[src/rtl/sap_ctrl_seq.sv]
// sap_ctrl_seq: controller-sequencer for the SAP datapath.
// Runs a one-hot T1..T6 ring and decodes the IR opcode into the control word
// (load/enable/count strobes) for PC, MAR, RAM, IR, A, B, ALU and OUT.
//
// Optional feature macro: SAP_CTRL_JMP_EN (adds o_lp and the JMP opcode 0011).
//
// Ports:
//   clk       system clock, state changes on posedge
//   clr       asynchronous active-high reset
//   i_run     1 = ring advances each posedge, 0 = pause (control word forced 0)
//   i_opcode  upper nibble of IR, valid from T4
//   o_tstate  one-hot current T-state, bit0 = T1
//   o_cp/o_ep PC increment / PC drives bus
//   o_lm      MAR load
//   o_ce      RAM drives bus
//   o_li/o_ei IR load / IR operand drives bus
//   o_la/o_ea A load / A drives bus
//   o_su/o_eu ALU subtract select / ALU drives bus
//   o_lb      B load
//   o_lo      output register load
//   o_hlt     halted flag
//   o_lp      PC load (only with SAP_CTRL_JMP_EN)
module sap_ctrl_seq #(
  parameter int unsigned OPW = 4,
  parameter int unsigned NT  = 6
) (
  input  logic           clk,
  input  logic           clr,
  input  logic           i_run,
  input  logic [OPW-1:0] i_opcode,
  output logic [NT-1:0]  o_tstate,
  output logic           o_cp,
  output logic           o_ep,
  output logic           o_lm,
  output logic           o_ce,
  output logic           o_li,
  output logic           o_ei,
  output logic           o_la,
  output logic           o_ea,
  output logic           o_su,
  output logic           o_eu,
  output logic           o_lb,
  output logic           o_lo,
  output logic           o_hlt
`ifdef SAP_CTRL_JMP_EN
  ,
  output logic           o_lp
`endif
);

  localparam logic [NT-1:0] T1 = NT'(6'b000001);
  localparam logic [NT-1:0] T2 = NT'(6'b000010);
  localparam logic [NT-1:0] T3 = NT'(6'b000100);
  localparam logic [NT-1:0] T4 = NT'(6'b001000);
  localparam logic [NT-1:0] T5 = NT'(6'b010000);
  localparam logic [NT-1:0] T6 = NT'(6'b100000);

  localparam logic [OPW-1:0] OP_LDA = OPW'(4'b0000);
  localparam logic [OPW-1:0] OP_ADD = OPW'(4'b0001);
  localparam logic [OPW-1:0] OP_SUB = OPW'(4'b0010);
  localparam logic [OPW-1:0] OP_OUT = OPW'(4'b1110);
  localparam logic [OPW-1:0] OP_HLT = OPW'(4'b1111);
`ifdef SAP_CTRL_JMP_EN
  localparam logic [OPW-1:0] OP_JMP = OPW'(4'b0011);
`endif

  logic [NT-1:0] tstate;
  logic [NT-1:0] tstate_nxt;
  logic          halted;
  logic          halted_nxt;
  logic          active;

  // State register: ring position and halted flag.
  always_ff @(posedge clk or posedge clr) begin
    if (clr) begin
      tstate <= T1;
      halted <= 1'b0;
    end else begin
      tstate <= tstate_nxt;
      halted <= halted_nxt;
    end
  end

  // Next state: rotate while running; HLT in T4 freezes the ring at T4.
  always_comb begin
    tstate_nxt = tstate;
    halted_nxt = halted;
    if (i_run && !halted) begin
      if (tstate == T4 && i_opcode == OP_HLT) begin
        halted_nxt = 1'b1;
      end else begin
        tstate_nxt = {tstate[NT-2:0], tstate[NT-1]};
      end
    end
  end

  // Control word is only asserted while running and not halted.
  assign active = i_run & ~halted;

  // Output decode from (T-state, opcode).
  always_comb begin
    o_cp = 1'b0;
    o_ep = 1'b0;
    o_lm = 1'b0;
    o_ce = 1'b0;
    o_li = 1'b0;
    o_ei = 1'b0;
    o_la = 1'b0;
    o_ea = 1'b0;
    o_su = 1'b0;
    o_eu = 1'b0;
    o_lb = 1'b0;
    o_lo = 1'b0;
`ifdef SAP_CTRL_JMP_EN
    o_lp = 1'b0;
`endif
    if (active) begin
      case (tstate)
        T1: begin
          o_ep = 1'b1;
          o_lm = 1'b1;
        end
        T2: o_cp = 1'b1;
        T3: begin
          o_ce = 1'b1;
          o_li = 1'b1;
        end
        T4: begin
          case (i_opcode)
            OP_LDA, OP_ADD, OP_SUB: begin
              o_ei = 1'b1;
              o_lm = 1'b1;
            end
            OP_OUT: begin
              o_ea = 1'b1;
              o_lo = 1'b1;
            end
`ifdef SAP_CTRL_JMP_EN
            OP_JMP: begin
              o_ei = 1'b1;
              o_lp = 1'b1;
            end
`endif
            default: ;
          endcase
        end
        T5: begin
          case (i_opcode)
            OP_LDA: begin
              o_ce = 1'b1;
              o_la = 1'b1;
            end
            OP_ADD, OP_SUB: begin
              o_ce = 1'b1;
              o_lb = 1'b1;
            end
            default: ;
          endcase
        end
        T6: begin
          case (i_opcode)
            OP_ADD: begin
              o_eu = 1'b1;
              o_la = 1'b1;
            end
            OP_SUB: begin
              o_eu = 1'b1;
              o_la = 1'b1;
              o_su = 1'b1;
            end
            default: ;
          endcase
        end
        default: ;
      endcase
    end
  end

  assign o_tstate = tstate;
  assign o_hlt    = halted;

endmodule

[config.mk]
export PLATFORM = ihp-sg13g2
export DESIGN_NAME = sap_ctrl_seq
export DESIGN_NICKNAME = d
export VERILOG_FILES = /design/src/rtl/sap_ctrl_seq.sv
export SDC_FILE = /design/constraint.sdc
export NUM_CORES = 1
export LEC_CHECK = 0
export BUFFER_PORTS_ARGS = -buffer_cell sg13g2_buf_2
export CAP_MARGIN = 20
export CORE_AREA = 18 18 81 84
export CTS_CLUSTER_SIZE = 7
export DETAILED_ROUTE_END_ITERATION = 10
export DIE_AREA = 0 0 99 102
export SLEW_MARGIN = 20
export SYNTH_ARGS = -nofsm -noshare
export SYNTH_HDL_FRONTEND = slang
export SYNTH_SLANG_ARGS = --single-unit
[constraint.sdc]
create_clock -name clk -period 0.8 [get_ports clk]
set_input_delay 0.12 -clock clk [delete_from_list [all_inputs] [get_ports clk]]
set_output_delay 0.12 -clock clk [all_outputs]
set_load 0.03 [all_outputs]
Yosys cells after proc, flatten, opt, wreduce, memory -nomap -nowiden
Cells that the tools add are included.

Add/subtract/negate cells: 0. Multipliers: 0. Div/mod/pow operators: 0. Order comparisons: 0. Equal/unequal tests: 10. Shifts and indexed selects: 0. Mux-type cells: 27. Bitwise logic cells: 3. Reduce and logical (&&, ||, !) cells: 8.

Operator list (number): 1-bit two-way mux (24); 4-bit equality test, second input constant (2); 6-bit by 1-bit equality test with 1-bit output, second input constant (1); 6-bit by 2-bit equality test with 1-bit output, second input constant (1); 6-bit by 3-bit equality test with 1-bit output, second input constant (1); 6-bit by 4-bit equality test with 1-bit output, second input constant (1); 6-bit by 5-bit equality test with 1-bit output, second input constant (1); 6-bit equality test, second input constant (1); 1-bit case mux with 2 select lines (3); 4-bit by 1-bit equality test with 1-bit output, second input constant (1); 4-bit by 2-bit equality test with 1-bit output, second input constant (1); 4-bit logical NOT (1); 2-bit AND reduction (2); 3-bit OR reduction (1); 1-bit logical AND (2); 1-bit NOT (2); 2-bit OR reduction (1); 1-bit bitwise AND (1); 1-bit logical NOT (1).

Register bits after elaboration: 7. Bits in latches: 0. Bits in writable memories: 0. Memory bits (read-only): 0. Bits of input ports: 7. Output and inout bits: 19. Logic and storage cells: 50. Memories kept: 0.

Logic depth before layout (Yosys ltp)
Gate-level depths: netlist of the first run.

Word-level depth: 5. Gate-level depth with buffers: 4. Gate-level depth less buffers: 3.

Least setup slack after synthesis of the first run
No wires, ideal clock.

Path kind: register to output. Start point: reg tstate[4], in the netlist o_tstate[4]. End point: out o_lo. Data arrival time: 1.230 ns. Data required time: 0.680 ns. Slack: -0.550 ns. Cell stages (with the launch flop): 5. Path buffers: 1. Path through: dfrbpq_1 > nor2_1 > nand4_1 > nor3_1 > buf_1.

Longest elaborated chain between the ends: 3.

RTL lines: start: declaration (RTL line 67) `logic [NT-1:0] tstate;`; start signal: assignment (RTL line 79) `tstate <= tstate_nxt;`; 6-bit by 4-bit equality test with 1-bit output; 1-bit two-way mux (2 in series); end: declaration (RTL line 43) `output logic o_lo,`.

No other way between the ends.

Final worst setup path of the first run
Start point: reg tstate[2], in the netlist o_tstate[2]. End point: out o_ei.

Longest elaborated chain between the ends: 3.

RTL lines: 6-bit by 4-bit equality test with 1-bit output (RTL line 118) `case (tstate)`; 1-bit two-way mux (RTL line 118); 1-bit two-way mux (RTL line 117) `if (active) begin`; end: declaration (RTL line 37) `output logic o_ei,`.

No other way between the ends.

==> results of run 1 <==
report_power, final:
group | switching, mW | internal, mW
sequential | 0.00632 | 0.473
clock | 0.0810 | 0.0777
combinational | 0.0605 | 0.0515
path summary, 6_finish.rpt:
path / end / cells after the start / startpoint
worst min-delay path: o_hlt / 3 / i_opcode[0]
worst max register to register: o_hlt / 6 / o_tstate[1]
min in group asynchronous: o_tstate[1] / 2 / clr
worst max-delay path: o_ei / 6 / o_tstate[2]
worst min register to register: o_hlt / 3 / o_hlt
max in group asynchronous: o_tstate[5] / 2 / clr
area by class of cell:
class / count / area (um^2)
Sequential cell: 7 / 356
Multi-Input combinational cell: 51 / 581
Inverter: 8 / 47.2
Fill cell: 252 / 2320
Timing Repair Buffer: 64 / 673
Clock inverter: 1 / 5.44
Clock buffer: 3 / 27.2
cell families (layout without fill, tap and decap cells):
group                     after synthesis  in the layout  synth area share, %
muxes                                   1              1                 2.17
and+or+nand+nor                        39             39                 42.1
xor gates and xnor gates                1              1                 1.57
DFF                                     7              7                 37.2
buffers and inverters                  10             76                 6.50
AOI/OAI and AO/OA                      10             10                 10.4
registers in the layout (all words and copies together) (netlist names):
name / count
o_tstate: 6
o_hlt: 1
through the flow:
| step | setup TNS (ns) | instances |
|---|---|---|
| floorplan | -1.19 | 68 |
| global placement | -0.924 | 123 |
| detailed placement | -1.17 | 123 |
| CTS | -3.25 | 135 |
| global route | -4.42 | 134 |
| finish | -3.13 | 134 |
worst min-delay path, stage by stage:
cell and delay [ns]:
sg13g2_buf_2 0.08, sg13g2_nand3_1 0.05, sg13g2_o21ai_1 0.06
placed cells by master (no fill, tap or decap), types with 3 or more instances in the layout:
cell type	n
sg13g2_o21ai_1	6
sg13g2_nor2_2	3
sg13g2_buf_1	27
sg13g2_inv_1	7
sg13g2_nand2_1	5
sg13g2_dfrbpq_2	7
sg13g2_nand2b_1	4
sg13g2_buf_8	9
sg13g2_nand4_1	4
sg13g2_nor3_2	4
sg13g2_nand3_1	5
sg13g2_buf_2	29
metal layers:
layer | wire length [um] | vias to the layer above | part of all wire [%]
Metal1 | - | 372 | -
Metal2 | 1830 | 292 | 60
Metal3 | 1190 | 12 | 39
Metal4 | 29 | 0 | 0.95
Metal5 | 0 | - | 0
what timing repair did:
action | CTS | global route
gates cloned | 0 | 0
endpoints found under the setup margin | 16 | 19
gates resized for setup | 24 | 7
pin swaps | 7 | 8
setup buffers | 8 | 5
==> impl_metrics.env, run 1 <==
export IMPL_taps=0
export IMPL_minimum_hold_slack_ns=0.186
export IMPL_tritoncts_num_buffers=3
export IMPL_critical_path_max_fanout=4
export IMPL_maximum_cell_stage_delay_along_the_critical_path_ns=0.21
export IMPL_ctsLongestPathBuffers=2
export IMPL_core_area_mm2=0.00401
export IMPL_place_detailed_hpwl_um=2420
export IMPL_timing_reg2reg_setup_slack_ns=-0.14
export IMPL_wirelength_um=3050
export IMPL_critical_path_buf_inv_count=3
export IMPL_postLayoutCoreUtil_pct=42.1
export IMPL_buffer_ports_inserted=25
export IMPL_drc=0
export IMPL_netlist_top_cells_count="sg13g2_inv_1, sg13g2_dfrbpq_1, sg13g2_nand2_1"
export IMPL_setup_viol=16
export IMPL_grt_most_used_layer="Metal2"
export IMPL_number_of_max_fanout_violations_in_the_final_report=0
export IMPL_finalCriticalPeriod_ns=1.06
export IMPL_cp_cell_sequence="nor3_2 -> buf_2 -> nand3_1 -> buf_2 -> nor2_2 -> buf_8"
export IMPL_dpl_worst_slack_ns=-0.130
export IMPL_power_mw=0.750
export IMPL_syn_area_um2=922
export IMPL_failed_checks="negative setup slack"
export IMPL_clock_latency_ns=0.15
export IMPL_fin_ws_ns=-0.265
export IMPL_hold_buffers=0
export IMPL_cap_viol_max_count=0
export IMPL_dominant_cell_type_by_area_after_synthesis="sg13g2_dfrbpq_1"
export IMPL_cts_max_level=1
export IMPL_antenna_cells_inserted=0
export IMPL_grt_setup_unrepaired="true"
export IMPL_tritoncts_num_sinks=7
export IMPL_first_iter_violations=61
export IMPL_p_leak_nw=159
export IMPL_grt_overflow_total=0
export IMPL_cts_clk_slew_worst_paths_ns=0.05
export IMPL_fin_crit_sh_pct=133
export IMPL_cp_common_cell="sg13g2_buf_2"
export IMPL_first_pass_iters=4
export IMPL_fin_area_mm2=0.00169
export IMPL_cts_root_buffer="sg13g2_buf_2"
export IMPL_die_w_um=99
export IMPL_post_synth_cell_area_avg_um2=13.6
export IMPL_via_count=676
export IMPL_synthesis_nets=75
export IMPL_timing_fmax_mhz=939
export IMPL_grt_use_metal2_pct=11.8
export IMPL_most_area_consuming_cells_after_synthesis="sg13g2_dfrbpq_1, sg13g2_o21ai_1, sg13g2_nand2_1, sg13g2_nand3_1, sg13g2_inv_1"
export IMPL_ir_drop_v=0.00465
export IMPL_die_area_mm2=0.0101
export IMPL_yosysSeqAreaShare_pct=37.2
export IMPL_maxSlewHeadroom_pct=92.2
export IMPL_io_pin_count=26
export IMPL_initial_core_util_pct=23.0
export IMPL_critical_path_top_delay_family="buffers and inverters"
export IMPL_worst_skew_ns=0.00659
export IMPL_vias_in_the_first_global_route=739
export IMPL_vias_per_cell=5.04
export IMPL_grt_metal4_usage_pct=0
export IMPL_drv_slew=0
export IMPL_ys_warn_count=1
export IMPL_grt_start_max_net_pins=9
export IMPL_syn_to_final_growth_pct=83.3
export IMPL_netlist_instances=68
export IMPL_placed_cell_area_mm2=0.00144
export IMPL_grt_antenna_before_repair=0
export IMPL_power_per_cell_area_mw_per_mm2=444
export IMPL_grt_total_usage_pct=4.41
export IMPL_cp_end_kind="primary output"
export IMPL_hold_class="in2reg"
export IMPL_critical_path_slowest_cell="sg13g2_dfrbpq_2"
export IMPL_synth_flop_cell="sg13g2_dfrbpq_1"
export IMPL_worst_pin_slew_ns=0.197
export IMPL_number_of_register_bits_inferred_by_synthesis=7
export IMPL_grtUsagemetal3_pct=6.39
export IMPL_gpl_final_weighted_congestion=0.503
export IMPL_tritoncts="built"
export IMPL_fp_dieH_um=102
export IMPL_arrival_ns=0.94
export IMPL_placementRows=17
export IMPL_synth_largest_type_area_fraction_pct=37.2
export IMPL_finish_net_count=142
export IMPL_critical_path_start_end_classification="reg2out"
export IMPL_global_route_wire_length_before_repair_um=4770
export IMPL_routed_wire_length_per_instance_um=22.8
export IMPL_run_status="complete, but fails checks"
export IMPL_worstPathRequired_ns=0.68
export IMPL_ant_nets=0
export IMPL_worst_setup_path_start_kind="flip-flop"
export IMPL_synth_most_common_cell="sg13g2_inv_1"
export IMPL_final_hold_viol_count=0
export IMPL_synth_cell_type_count=24
export IMPL_proportion_of_layout_cells_with_a_drive_suffix_above_1_pct=49.3
(Power assumes the default switching activity.)
==> inputs of run 2 (changes only) <==
--- a/config.mk
+++ b/config.mk
@@ -5,7 +5,7 @@
 export SDC_FILE = /design/constraint.sdc
 export NUM_CORES = 1
 export LEC_CHECK = 0
-export BUFFER_PORTS_ARGS = -buffer_cell sg13g2_buf_2
+export BUFFER_PORTS_ARGS = -buffer_cell sg13g2_buf_4
 export CAP_MARGIN = 20
 export CORE_AREA = 18 18 81 84
 export CTS_CLUSTER_SIZE = 7
==> impl_metrics.env, run 2 (same netlist as run 1, synthesis figures left out) <==
export IMPL_run_status="complete, but fails checks"
export IMPL_failed_checks="negative setup slack"
export IMPL_fin_crit_sh_pct=135
export IMPL_worstPathRequired_ns=0.68
export IMPL_worst_skew_ns=0.00114
export IMPL_wirelength_um=2940
export IMPL_via_count=693
export IMPL_setup_viol=13
export IMPL_tritoncts_num_buffers=3
export IMPL_ant_nets=0
export IMPL_placed_cell_area_mm2=0.00157
export IMPL_finalCriticalPeriod_ns=1.08
export IMPL_largest_register_ffs=6
export IMPL_io_pin_count=26
export IMPL_p_leak_nw=153
export IMPL_minimum_hold_slack_ns=0.198
export IMPL_die_area_mm2=0.0101
export IMPL_finish_net_count=140
export IMPL_buffer_ports_inserted=25
export IMPL_placedCellCount=123
export IMPL_drv_slew=0
export IMPL_critical_path_max_fanout=4
export IMPL_hold_class="in2reg"
export IMPL_critical_path_top_delay_family="simple AND/OR/NAND/NOR gates"
export IMPL_hold_buffers=0
export IMPL_cts_clk_slew_worst_paths_ns=0.04
export IMPL_grt_total_usage_pct=4.17
export IMPL_vias_per_cell=5.25
export IMPL_maximum_cell_stage_delay_along_the_critical_path_ns=0.20
export IMPL_cap_viol_max_count=0
export IMPL_fin_area_mm2=0.00174
export IMPL_die_w_um=99
export IMPL_routed_wire_length_per_instance_um=22.2
export IMPL_maxSlewHeadroom_pct=92.7
export IMPL_route_layer_metal2_wl_um=1610
export IMPL_taps=0
export IMPL_cp_cell_sequence="nor2b_2 -> nand4_1 -> buf_4 -> nor4_2 -> buf_4"
export IMPL_postLayoutCoreUtil_pct=43.5
export IMPL_cp_common_cell="sg13g2_buf_4"
export IMPL_route_metal3_wl_um=1210
export IMPL_placementRows=17
export IMPL_first_iter_violations=16
export IMPL_ctsLongestPathBuffers=2
export IMPL_metal4WireLength_um=117
export IMPL_proportion_of_layout_cells_with_a_drive_suffix_above_1_pct=48.5
export IMPL_vias_in_the_first_global_route=701
export IMPL_fp_dieH_um=102
export IMPL_timing_fmax_mhz=928
export IMPL_cts_root_buffer="sg13g2_buf_2"
export IMPL_clock_latency_ns=0.15
export IMPL_arrival_ns=0.96
export IMPL_worst_pin_slew_ns=0.184
export IMPL_grt_antenna_before_repair=0
export IMPL_final_cell_count_no_fill=132
export IMPL_gpl_final_weighted_congestion=0.501
export IMPL_worst_setup_path_start_kind="flip-flop"
export IMPL_ir_drop_v=0.00780
export IMPL_place_detailed_hpwl_um=2340
export IMPL_cts_max_level=1
export IMPL_number_of_max_fanout_violations_in_the_final_report=0
export IMPL_grt_setup_unrepaired="true"
export IMPL_fin_ws_ns=-0.277
export IMPL_critical_path_start_end_classification="reg2out"
export IMPL_power_per_cell_area_mw_per_mm2=431
export IMPL_grt_overflow_total=0
export IMPL_power_mw=0.752
export IMPL_cp_end_kind="primary output"
export IMPL_critical_path_slowest_cell="sg13g2_dfrbpq_1"
export IMPL_tritoncts_num_sinks=7
export IMPL_global_route_wire_length_before_repair_um=4570
export IMPL_tritoncts="built"
export IMPL_first_pass_iters=4
export IMPL_grt_start_max_net_pins=9
export IMPL_final_common_cell="sg13g2_buf_1"
export IMPL_core_area_mm2=0.00401
export IMPL_initial_core_util_pct=23.0
export IMPL_final_hold_viol_count=0
export IMPL_highest_count_cells_in_the_layout_ignoring_fill_and_taps="sg13g2_buf_1, sg13g2_buf_4, sg13g2_buf_2"
export IMPL_critical_path_buf_inv_count=2
export IMPL_drc=0
export IMPL_syn_to_final_growth_pct=89.2
export IMPL_antenna_cells_inserted=0
-- run 2: changes by cell type in the layout (fill, tap and decap cells not counted), moves of 2 or more --
| cell | before | now |
|---|---|---|
| sg13g2_buf_2 | 29 | 11 |
| sg13g2_buf_8 | 9 | 7 |
| sg13g2_nand2_2 | 2 | 0 |
| sg13g2_buf_4 | 2 | 21 |
| sg13g2_nand2_1 | 5 | 7 |
-- run 2: worst reg2reg max path: cells and delay by family, from the launching register on --
kind | cells | stage delay, ns
AO/OA/AOI/OAI | 1 | 0.10
buffers and inverters | 1 | 0.11
flip-flops | 1 | 0.20
AND/OR/NAND/NOR | 2 | 0.28
-- run 2: final timing paths --
check | to | slack, ns | startpoint | cells after the start
max in group asynchronous | o_tstate[5] | 0.46 | clr | 2
worst max-delay path | o_su | -0.28 | o_tstate[0] | 5
min in group asynchronous | o_tstate[2] | 0.32 | clr | 2
worst min-delay path | o_hlt | 0.20 | i_opcode[0] | 3
worst max register to register | o_hlt | -0.03 | o_tstate[0] | 4
worst min register to register | o_hlt | 0.40 | o_hlt | 3
-- run 2: stage by stage --
stage          setup WS [ns]  setup TNS, ns
2_1_floorplan         -0.234          -1.19
3_3_place_gp          -0.128          -1.09
3_5_place_dp          -0.165          -1.48
4_1_cts               -0.272          -2.90
5_1_grt               -0.341          -3.80
6_report              -0.277          -2.86
-- run 2: what timing repair did --
action / 4_1_cts / 5_1_grt
gates resized for setup: 7 / 14
setup buffers: 5 / 4
pin swaps: 9 / 6
endpoints found under the setup margin: 14 / 18
-- run 2: cell type report --
class | instances | area (um^2)
timing repair buffer | 62 | 731
sequential | 7 | 354
clock inverter | 1 | 5.44
fill | 261 | 2270
inverter | 8 | 47.2
clock buffer | 3 | 27.2
multi-input combinational | 51 | 579
-- run 2: routing by layer --
layer	share of wire [%]	global-route usage, %
Metal2	55	10.6
Metal3	41	6.50
Metal4	4.0	0
Metal5	0	0
-- run 2: power breakdown --
group	internal (mW)	switching, mW	total [mW]
Clock	0.0776	0.0765	0.154
Sequential	0.472	0.00682	0.479
Combinational	0.0602	0.0587	0.119
Total	0.610	0.142	0.752
